===== src/rtl/conv_fm_sequencer.sv =====
// conv_fm_sequencer: holds one feature map, streams it into the conv PE,
// then collects the rectified results into a host-readable buffer.
module conv_fm_sequencer #(
  parameter int KERNEL_SIZE = 3,
  parameter int FM_SIZE = 3,
  parameter int PADDING = 0,
  parameter int STRIDE = 1,
  parameter int DATA_W = 30,
  parameter int RES_W = 48,
  parameter int TIMEOUT = 64,
  localparam int OUT_SIZE =
    (FM_SIZE-KERNEL_SIZE+2*PADDING)/STRIDE+1,
  localparam int N_OUT = OUT_SIZE*OUT_SIZE,
  localparam int N_PIX = FM_SIZE*FM_SIZE,
  localparam int PA_W = (N_PIX > 1) ? $clog2(N_PIX) : 1,
  localparam int RA_W = (N_OUT > 1) ? $clog2(N_OUT) : 1
) (
  input  logic              i_clk,
  input  logic              i_rst,
  input  logic              i_load_en,
  input  logic [PA_W-1:0]   i_load_addr,
  input  logic [DATA_W-1:0] i_load_data,
  input  logic              i_start,
  output logic [DATA_W-1:0] o_DataFM,
  output logic              o_en,
  input  logic              i_res_en,
  input  logic [RES_W-1:0]  i_res_data,
  input  logic [RA_W-1:0]   i_rd_addr,
  output logic [RES_W-1:0]  o_rd_data,
  output logic              o_busy,
  output logic              o_done,
  output logic              o_err
);

  localparam int TM_W = (TIMEOUT > 1) ? $clog2(TIMEOUT) : 1;

  localparam logic [PA_W-1:0] PIX_LAST = PA_W'(N_PIX-1);
  localparam logic [PA_W:0]   PIX_LIM  = (PA_W+1)'(N_PIX);
  localparam logic [RA_W:0]   RES_FULL = (RA_W+1)'(N_OUT);
  localparam logic [TM_W-1:0] TMO_LAST = TM_W'(TIMEOUT-1);

  typedef enum logic [1:0] {
    S_IDLE,
    S_STREAM,
    S_DRAIN,
    S_DONE
  } state_t;

  state_t state;
  state_t state_nx;

  logic [PA_W-1:0]   pix_cnt;
  logic [RA_W:0]     res_cnt;
  logic [TM_W-1:0]   tmo_cnt;
  logic              err_q;
  logic [RES_W-1:0]  rd_q;

  logic [DATA_W-1:0] pixbuf [N_PIX];
  logic [RES_W-1:0]  resbuf [N_OUT];

  logic idle;
  logic busy;
  logic res_full;
  logic start_go;
  logic load_go;
  logic cap_go;
  logic tmo_hit;
  logic rd_ok;

  assign idle     = (state == S_IDLE);
  assign busy     = (state == S_STREAM) ||
                    (state == S_DRAIN);
  assign res_full = (res_cnt == RES_FULL);
  assign start_go = idle && i_start;
  assign load_go  = idle && i_load_en && !i_rst &&
                    ({1'b0, i_load_addr} < PIX_LIM);
  assign cap_go   = busy && i_res_en && !res_full;
  assign rd_ok    = ({1'b0, i_rd_addr} < RES_FULL);

  always_comb begin
    state_nx = state;
    tmo_hit  = 1'b0;
    unique case (state)
      S_IDLE: begin
        if (i_start)
          state_nx = S_STREAM;
      end
      S_STREAM: begin
        if (pix_cnt == PIX_LAST)
          state_nx = S_DRAIN;
      end
      S_DRAIN: begin
        if (res_full) begin
          state_nx = S_DONE;
        end else if (tmo_cnt == TMO_LAST) begin
          state_nx = S_DONE;
          tmo_hit  = 1'b1;
        end
      end
      S_DONE: begin
        state_nx = S_IDLE;
      end
      default: begin
        state_nx = S_IDLE;
      end
    endcase
  end

  always_ff @(posedge i_clk) begin
    if (i_rst) begin
      state   <= S_IDLE;
      pix_cnt <= '0;
      res_cnt <= '0;
      tmo_cnt <= '0;
      err_q   <= 1'b0;
    end else begin
      state <= state_nx;
      if (start_go) begin
        pix_cnt <= '0;
        res_cnt <= '0;
        tmo_cnt <= '0;
        err_q   <= 1'b0;
      end else begin
        if (state == S_STREAM)
          pix_cnt <= pix_cnt + 1'b1;
        if (state == S_DRAIN)
          tmo_cnt <= tmo_cnt + 1'b1;
        if (cap_go)
          res_cnt <= res_cnt + 1'b1;
        if (tmo_hit)
          err_q <= 1'b1;
      end
    end
  end

  // buffers survive reset; only the write strobes are gated by it
  always_ff @(posedge i_clk) begin
    if (load_go)
      pixbuf[i_load_addr] <= i_load_data;
    if (cap_go && !i_rst)
      resbuf[res_cnt[RA_W-1:0]] <= i_res_data;
  end

  always_ff @(posedge i_clk) begin
    if (i_rst)
      rd_q <= '0;
    else if (rd_ok)
      rd_q <= resbuf[i_rd_addr];
    else
      rd_q <= '0;
  end

  assign o_en      = busy;
  assign o_busy    = busy;
  assign o_done    = (state == S_DONE);
  assign o_err     = err_q;
  assign o_rd_data = rd_q;
  assign o_DataFM  = (state == S_STREAM) ?
                     pixbuf[pix_cnt] : '0;

endmodule

===== config.mk =====
export PLATFORM = asap7
export DESIGN_NAME = conv_fm_sequencer
export DESIGN_NICKNAME = d
export VERILOG_FILES = /design/src/rtl/conv_fm_sequencer.sv
export SDC_FILE = /design/constraint.sdc
export NUM_CORES = 1
export LEC_CHECK = 0
export ABC_AREA = 1
export BUFFER_PORTS_ARGS = -buffer_cell BUFx2_ASAP7_75t_R
export CORE_ASPECT_RATIO = 1.5
export CORE_MARGIN = 2
export CORE_UTILIZATION = 35
export CORNER = TC
export DETAILED_ROUTE_END_ITERATION = 6
export SKIP_CTS_REPAIR_TIMING = 1
export SYNTH_ARGS = -nofsm -noshare
export SYNTH_HDL_FRONTEND = slang
export SYNTH_SLANG_ARGS = --single-unit

===== constraint.sdc =====
# times in ps, capacitances in fF
create_clock -name i_clk -period 330 [get_ports i_clk]
set_input_delay 33 -clock i_clk [delete_from_list [all_inputs] [get_ports i_clk]]
set_output_delay 33 -clock i_clk [all_outputs]
set_load 10 [all_outputs]

==> results.yml, run 1 <==
pwr:
  clockPowerShare_pct: 16.5
  power_frac_seq_pct: 42.5
  total_power_mw: 6.13
  power_density_mw_per_mm2: 18700
  pwr-share-comb_pct: 41.0
  ir_drop_uv: 5910
  p_int_mw: 3.87
  swShare_pct: 36.8
  p_leak_nw: 306
  p_switching_mw: 2.26
synthesis:
  syn_nets: 2332
  ys_seq_elements: 385
  yosysWarnings: 1
  ys_seq_area_share_pct: 40.3
  synthXorXnorAreaFrac_pct: 0
  yosys.area_share.simple_pct: 28.2
  yosys.area.top_type_share_pct: 40.3
  synth_compound_area_share_pct: 23.1
  synth_area_leaders: "DFFHQNx1, NAND2x1, AOI21x1"
  synthAdderAreaFrac_pct: 0
  synth_cells: 2244
  synth_comb_area_leader: "simple AND/OR/NAND/NOR gates"
  syn-cell-area_um2: 279
  synth.avg_cell_area_um2: 0.124
  synth_largest_area_cell: "DFFHQNx1"
  synthDistinctLibCells: 22
detailed_routing:
  dr_wl_m4_um: 739
  drc: 0
  vias: 20500
  drt-initial-drc-count: 295
  wl_m3_um: 3730
  drt-total-wl_um: 7160
  wl_m2_um: 2530
  first_pass_iters: 5
  wl_per_cell_um: 2.53
  viasPerCell: 7.22
  ant_nets: 0
job:
  cap_violations: 0
timing:
  rsz0062_at_grt: "true"
  worst_pin_slew_ps: 199
  relSlewSlack_pct: 37.8
  period_share_pct: 121
  slew_viol_final: 0
  fmax_ghz: 2.50
  fin_skew_ps: 8.99
  final_hold_viol_count: 0
  setup_ws_ps: -69.3
  fin_crit_ps: 399
  setup_viol: 30
clock_network:
  clockBufferDepth: 3
  cts_root_buffer: "BUFx8"
  cts.sinks: 385
  clk_pin_slew_ps: 20
  htree_levels: 1
  cts_tree: "built"
  cts_inserted_buffers: 21
  insertion_delay_ps: 93
place:
  dpl.hpwl_um: 4200
  dp_cells: 2536
  io_buffers: 169
  routabilityCongestion: 0.548
global_routing:
  grt_pass1_vias: 17600
  grt_max_degree: 121
  overflow: 0
  grtUsageTotal_pct: 7.46
  grt_pass1_wl_um: 10000
critical_path:
  path_cells: "BUFx6f, BUFx12f, BUFx16f, NAND2x2, AOI21x1, NAND2x1, NAND2x1, AOI21x1, BUFx6f"
  crit_required_ps: 297
  arrival_ps: 366
  critPathKind: "register to output pin"
  max_stage_delay_ps: 84
  critPathSlowestCell: "DFFHQNx3"
  startpoint_type: "register"
  setup.worst_path.end_class: "output pin"
  path_buf_inv: 4
  worst-path-max-fanout: 7
  crit_family: "buffers and inverters"
floorplan:
  ios: 170
  die_w_um: 27.0
  fp.dieArea_mm2: 0.00104
  core-area_um2: 787
  rows: 127
  die_y_um: 38.6
  start_util_pct: 35.4
hold_path:
  hold_path_class: "input pin to register"
cells_and_area:
  final_util_pct: 41.6
  area_delta_synth_final_pct: 17.5
  layout.nets: 2654
  multi_input_area_um2: 144
  seq_area_um2: 112
  fillCellCount: 3710
  final_cells: 2834
  drive_gt1_share_pct: 27.4
  antenna_cells: 0
outcome:
  status: "complete, but fails checks"
  violations: "setup timing"
==> layer usage <==
layer / track usage (%) / share of wire, %
M7: 0 / 0
M6: 0 / 0.042
M5: 1.26 / 2.1
M2: 15.7 / 35
M3: 16.2 / 52
M4: 2.80 / 10
==> metrics by stage <==
| stage | hold WS (ps) | setup WS [ps] | TNS, ps | cell area [µm²] |
|---|---|---|---|---|
| 2_1_floorplan | 40.5 | 43.8 | 0 | 279 |
| 3_3_place_gp | 51.3 | 26.5 | 0 | 292 |
| 3_5_place_dp | 51.7 | 24.7 | 0 | 292 |
| 4_1_cts | -45.2 | -78.1 | -2144 | 301 |
| 5_1_grt | 0.493 | -79.7 | -2220 | 328 |
| 6_report | 1.95 | -69.3 | -1878 | 328 |
==> path summary, 6_finish.rpt <==
| kind | cells after the start | start | slack [ps] | end |
|---|---|---|---|---|
| max | 9 | register | -69 | o_DataFM[9] |
| min | 4 | i_load_data[9] | 2 | pixbuf[8][9] |
| max reg2reg | 9 | state[0] | 17 | resbuf[0][21] |
| min reg2reg | 1 | resbuf[0][7] | 51 | resbuf[0][7] |
==> Yosys cell counts <==
cell type and instances:
AND2x2 4, AND3x1 58, AND4x1 90, AO21x1 155, AOI21x1 185, BUFx12f 4, BUFx2 161, BUFx3 26
BUFx6f 4, DFFHQNx1 385, INVx1 179, INVx2 2, INVx3 1, NAND2x1 392, NAND2x2 8, NOR2x1 168
NOR2x2 2, OA211x2 1, OA21x2 122, OAI21x1 142, OR2x2 2, OR3x1 153
==> kinds of logic after synthesis <==
kind of cell | Yosys count
and+or+nand+nor | 877
AOI/OAI and AO/OA | 605
DFF | 385
buffers and inverters | 377
==> flip-flops by register name, summed over array words and instances, names as in the netlist, named ones only <==
name	flops
o_rd_data	48
tmo_cnt	6
o_err	1
state	2
resbuf	48
res_cnt	2
pixbuf	270
pix_cnt	4
==> final cells by class <==
type	instances	area share [%]
Sequential cell	385	34.3
Clock buffer	31	2.43
Multi-Input combinational cell	1482	43.9
Inverter	182	2.53
Timing Repair Buffer	493	14.3
Clock inverter	6	0.231
Timing Repair inverter	1	0.0267
Tap cell	254	2.26
==> layout by cell type, fill, tap and decap left out, types with 4 or more instances in the layout <==
cell      instances
AND2x2            4
AND3x1           58
AND4x1           90
AO21x1          155
AOI21x1         185
BUFx10            9
BUFx12f           6
BUFx16f          28
BUFx2           373
BUFx24            4
BUFx3            30
BUFx4f            7
BUFx6f           60
BUFx8             7
DFFHQNx1        379
DFFHQNx2          4
INVx1           171
INVx2             6
INVx3             6
NAND2x1         376
NAND2x2          24
NOR2x1          165
NOR2x2            5
OA21x2          122
OAI21x1         142
OR3x1           153
==> power groups by stage <==
stage                     Combinational, mW  Clock [mW]  Sequential (mW)
after floorplan                        1.92           0             2.61
after global routing                   2.62        1.06             2.63
after global placement                 2.17           0             2.65
after detailed placement               2.19           0             2.65
final                                  2.51        1.01             2.60
after CTS                              2.20        1.02             2.60
==> worst min-delay path, stage by stage <==
cell and delay (ps):
BUFx2 16, BUFx2 19, BUFx2 18, OA21x2 22
Note: power is estimated with default switching activity, not from simulation.
==> inputs of run 2 (changes only) <==
GPL_TIMING_DRIVEN = 0   (was not set)
==> results.yml, run 2 (synthesis results as in run 1) <==
detailed_routing:
  drt-initial-drc-count: 313
  vias: 20700
  drc: 0
  wl_per_cell_um: 2.57
  drt-total-wl_um: 7590
  viasPerCell: 7.00
  first_pass_iters: 4
  ant_nets: 0
place:
  place_area_um2: 299
  pre_cts_ws_ps: -35.2
  io_buffers: 169
  dpl.hpwl_um: 5780
  routabilityCongestion: 0.589
global_routing:
  grt_max_degree: 26
  grtUsageTotal_pct: 8.32
  overflow: 0
  grt_pass1_vias: 18400
  grt_pass1_wl_um: 10900
timing:
  slew_viol_final: 0
  period_share_pct: 120
  rsz0062_at_grt: "true"
  setup_viol: 30
  fin_skew_ps: 7.91
  final_hold_viol_count: 0
  worst_pin_slew_ps: 119
  setup_ws_ps: -65.2
  relSlewSlack_pct: 62.8
  fin_crit_ps: 395
  fmax_ghz: 2.53
  hold-worst-slack_ps: 3.90
critical_path:
  crit_family: "buffers and inverters"
  r2r-start: "state[0]"
  r2r_slack_ps: 13
  path_buf_inv: 4
  critPathKind: "register to output pin"
  setup.worst_path.end_class: "output pin"
  r2r_cells: 9
  reg2reg_to: "pixbuf[5][2]"
  crit_required_ps: 297
  worst-path-max-fanout: 10
  path_cells: "BUFx6f, INVx5, BUFx12f, NAND2x1, AOI21x1, NAND2x1, NAND2x1, AOI21x1, BUFx6f"
  path_common_cell: "NAND2x1"
  max_stage_delay_ps: 54
  arrival_ps: 362
  critPathSlowestCell: "DFFHQNx1"
  startpoint_type: "register"
clock_network:
  cts.sinks: 385
  cts_tree: "built"
  cts_root_buffer: "BUFx8"
  cts_inserted_buffers: 22
  insertion_delay_ps: 96
  clockBufferDepth: 3
  htree_levels: 1
  clk_pin_slew_ps: 18
floorplan:
  rows: 127
  ios: 170
  die_y_um: 38.6
  start_util_pct: 35.4
  core-area_um2: 787
  fp.dieArea_mm2: 0.00104
  die_w_um: 27.0
pwr:
  p_leak_nw: 303
  ir_drop_uv: 5050
  power_density_mw_per_mm2: 18600
cells_and_area:
  final_common_cell: "BUFx2"
  layout_common_cells: "BUFx2, NAND2x1, DFFHQNx1"
  largest_reg_flops: 270
  drive_gt1_share_pct: 29.6
  antenna_cells: 0
  area_delta_synth_final_pct: 19.0
  layout.nets: 2776
  final_area_um2: 332
  largest-register: "pixbuf"
job:
  cap_violations: 0
hold_path:
  hold_path_class: "input pin to register"
  holdPathStages: 6
  holdCritStartpoint: "i_res_en"
  hold_end: "res_cnt[0]"
outcome:
  status: "complete, but fails checks"
  violations: "setup timing"
==> run 2: cell count changes in the layout (fill, tap and decap cells not counted), sizes merged <==
cell,delta
CKINVDC,+1
BUF,+121
INV,+2
==> run 2: layout make-up <==
class / instances / area, µm²
buffer: 195 / 18.3
clock buffer: 30 / 8.85
clock inverter: 10 / 1.50
fill: 3775 / 455
inverter: 182 / 8.14
multi-input combinational: 1482 / 143
sequential: 385 / 112
tap: 254 / 7.41
timing repair buffer: 420 / 32.3
==> run 2: layer usage <==
layer | vias up | global-route usage (%) | wire length (µm)
M3 | 922 | 19.3 | 4210
M7 | - | 0 | 0
M1 | 8254 | - | -
M4 | 113 | 2.64 | 603
M6 | 0 | 0 | 0
M5 | 0 | 1.80 | 200
M2 | 11400 | 16.1 | 2580
==> run 2: where the power goes <==
part | total, mW | switching, mW | internal, mW
clock network | 1.12 | 0.530 | 0.591
registers | 2.59 | 0.325 | 2.26
logic | 2.46 | 1.43 | 1.03
==> run 2: tightest hold or removal path, delay by kind of cell <==
kind	cells	cell delay (ps)
AO/OA/AOI/OAI	1	9
AND/OR/NAND/NOR	2	22
buffers and inverters	3	47
==> run 2: worst max-delay path by stage <==
stage | startpoint | to | slack, ps | depth (start not counted)
2_1_floorplan | state[1] | resbuf[0][10] | 44 | 8
3_3_place_gp | register | o_DataFM[17] | -38 | 9
3_5_place_dp | register | o_DataFM[17] | -35 | 9
4_1_cts | register | o_DataFM[17] | -140 | 9
5_1_grt | register | o_DataFM[17] | -75 | 9
6_report | register | o_DataFM[17] | -65 | 9
==> run 2: per-stage QoR <==
step,total power [mW],TNS (ps),utilization [%],cells
finish,6.17,-1737,42.2,2958
global route,6.35,-2129,42.2,2958
floorplan,4.52,0,-,2244
CTS,5.99,-3957,39.3,2707
global placement,4.88,-839,37.9,2667
detailed placement,4.90,-790,37.9,2667
==> inputs of run 3 (changes only) <==
==> constraint.sdc (replaced) <==
# times in ps, capacitances in fF
create_clock -name i_clk -period 330 [get_ports i_clk]
set_input_delay 66 -clock i_clk [delete_from_list [all_inputs] [get_ports i_clk]]
set_output_delay 66 -clock i_clk [all_outputs]
set_load 10 [all_outputs]
==> results.yml, run 3 (synthesis results as in run 1) <==
outcome:
  status: "complete, but fails checks"
  violations: "setup timing"
cells_and_area:
  antenna_cells: 0
  final_util_pct: 40.7
  final_cells: 2798
  largest-register: "pixbuf"
  largest_reg_flops: 270
  area_delta_synth_final_pct: 14.8
  layout_common_cells: "NAND2x1, DFFHQNx1, BUFx2"
  drive_gt1_share_pct: 25.2
  layout.nets: 2616
  final_area_um2: 320
  final_common_cell: "NAND2x1"
timing:
  setup_viol: 32
  rsz0062_at_grt: "true"
  period_share_pct: 129
  worst_pin_slew_ps: 117
  relSlewSlack_pct: 63.4
  setup_ws_ps: -96.6
  fin_skew_ps: 7.99
  hold-worst-slack_ps: 5.34
  fin_crit_ps: 427
  slew_viol_final: 0
  final_hold_viol_count: 0
  fmax_ghz: 2.34
pwr:
  p_switching_mw: 2.27
  clockPowerShare_pct: 18.2
  power_frac_seq_pct: 42.3
  ir_drop_uv: 4580
  power_density_mw_per_mm2: 19100
  p_leak_nw: 289
  swShare_pct: 37.0
  pwr-share-comb_pct: 39.5
  p_int_mw: 3.86
hold_path:
  hold_end: "res_cnt[0]"
  holdPathStages: 4
  hold_path_class: "input pin to register"
  holdCritStartpoint: "i_res_en"
critical_path:
  startpoint_type: "register"
  r2r_slack_ps: 12
  reg2reg_to: "pixbuf[5][2]"
  path_buf_inv: 4
  critPathKind: "register to output pin"
  path_cells: "BUFx6f, INVx5, BUFx12f, NAND2x1, AOI21x1, NAND2x1, NAND2x1, AOI21x1, BUFx6f"
  r2r-start: "state[0]"
  worst-path-max-fanout: 10
  crit_family: "buffers and inverters"
  max_stage_delay_ps: 54
  setup.worst_path.end_class: "output pin"
  path_common_cell: "NAND2x1"
  arrival_ps: 361
  critPathSlowestCell: "DFFHQNx1"
  crit_required_ps: 264
  r2r_cells: 9
global_routing:
  grt_max_degree: 26
  grt_pass1_wl_um: 10900
  grtUsageTotal_pct: 8.32
  grt_pass1_vias: 18400
  overflow: 0
clock_network:
  clockBufferDepth: 3
  cts_root_buffer: "BUFx8"
  clk_pin_slew_ps: 17
  cts.sinks: 385
  cts_inserted_buffers: 22
  cts_tree: "built"
  htree_levels: 1
  insertion_delay_ps: 96
detailed_routing:
  vias: 20000
  highest_layer: "M5"
  ant_nets: 0
  wl_m3_um: 4080
  dr_wl_m4_um: 588
  first_pass_iters: 4
  drt-total-wl_um: 7420
  drt-initial-drc-count: 301
  wl_m2_um: 2550
  viasPerCell: 7.15
  drc: 0
  wl_per_cell_um: 2.65
place:
  pre_cts_ws_ps: -68.2
  place_area_um2: 299
  routabilityCongestion: 0.589
  io_buffers: 169
  dpl.hpwl_um: 5780
  dp_cells: 2667
floorplan:
  start_util_pct: 35.4
  ios: 170
  rows: 127
  core-area_um2: 787
  fp.dieArea_mm2: 0.00104
  die_w_um: 27.0
  die_y_um: 38.6
job:
  cap_violations: 0
-- run 3: worst max-delay path by stage --
stage / depth (start not counted) / end
floorplan: 8 / o_DataFM[0]
global placement: 9 / o_DataFM[17]
detailed placement: 9 / o_DataFM[17]
CTS: 9 / o_DataFM[17]
global route: 9 / o_DataFM[17]
finish: 9 / o_DataFM[17]
-- run 3: cell type report --
class,instances,area [µm²]
Timing Repair Buffer,260,20.7
Tap cell,254,7.41
Clock buffer,30,8.85
Multi-Input combinational cell,1482,143
Buffer,195,18.3
Inverter,182,8.14
Fill cell,3805,467
Clock inverter,10,1.50
Sequential cell,385,112
-- run 3: tightest hold or removal path, cell delays in order --
cell and delay [ps]:
BUFx2 16, NAND2x2 11, NOR2x1 11, AOI21x1 9
-- run 3: power by group through the flow --
| stage | clock network, mW | registers, mW | logic [mW] |
|---|---|---|---|
| after floorplan | 0 | 2.61 | 1.92 |
| after global placement | 0 | 2.64 | 2.24 |
| after detailed placement | 0 | 2.65 | 2.26 |
| after CTS | 1.13 | 2.59 | 2.26 |
| after global routing | 1.17 | 2.62 | 2.53 |
| final | 1.12 | 2.59 | 2.42 |
-- run 3: metrics by stage --
stage / setup TNS (ps) / power, mW
after floorplan: 0 / 4.52
after global placement: -2661 / 4.88
after detailed placement: -2664 / 4.90
after CTS: -5013 / 5.99
after global routing: -3181 / 6.31
final: -2733 / 6.13
-- run 3: routing by layer --
layer	global-route usage (%)	vias up
M3	19.3	895
M5	1.80	0
M7	0	-
M6	0	0
M1	-	7934
M4	2.64	119
M2	16.1	11000
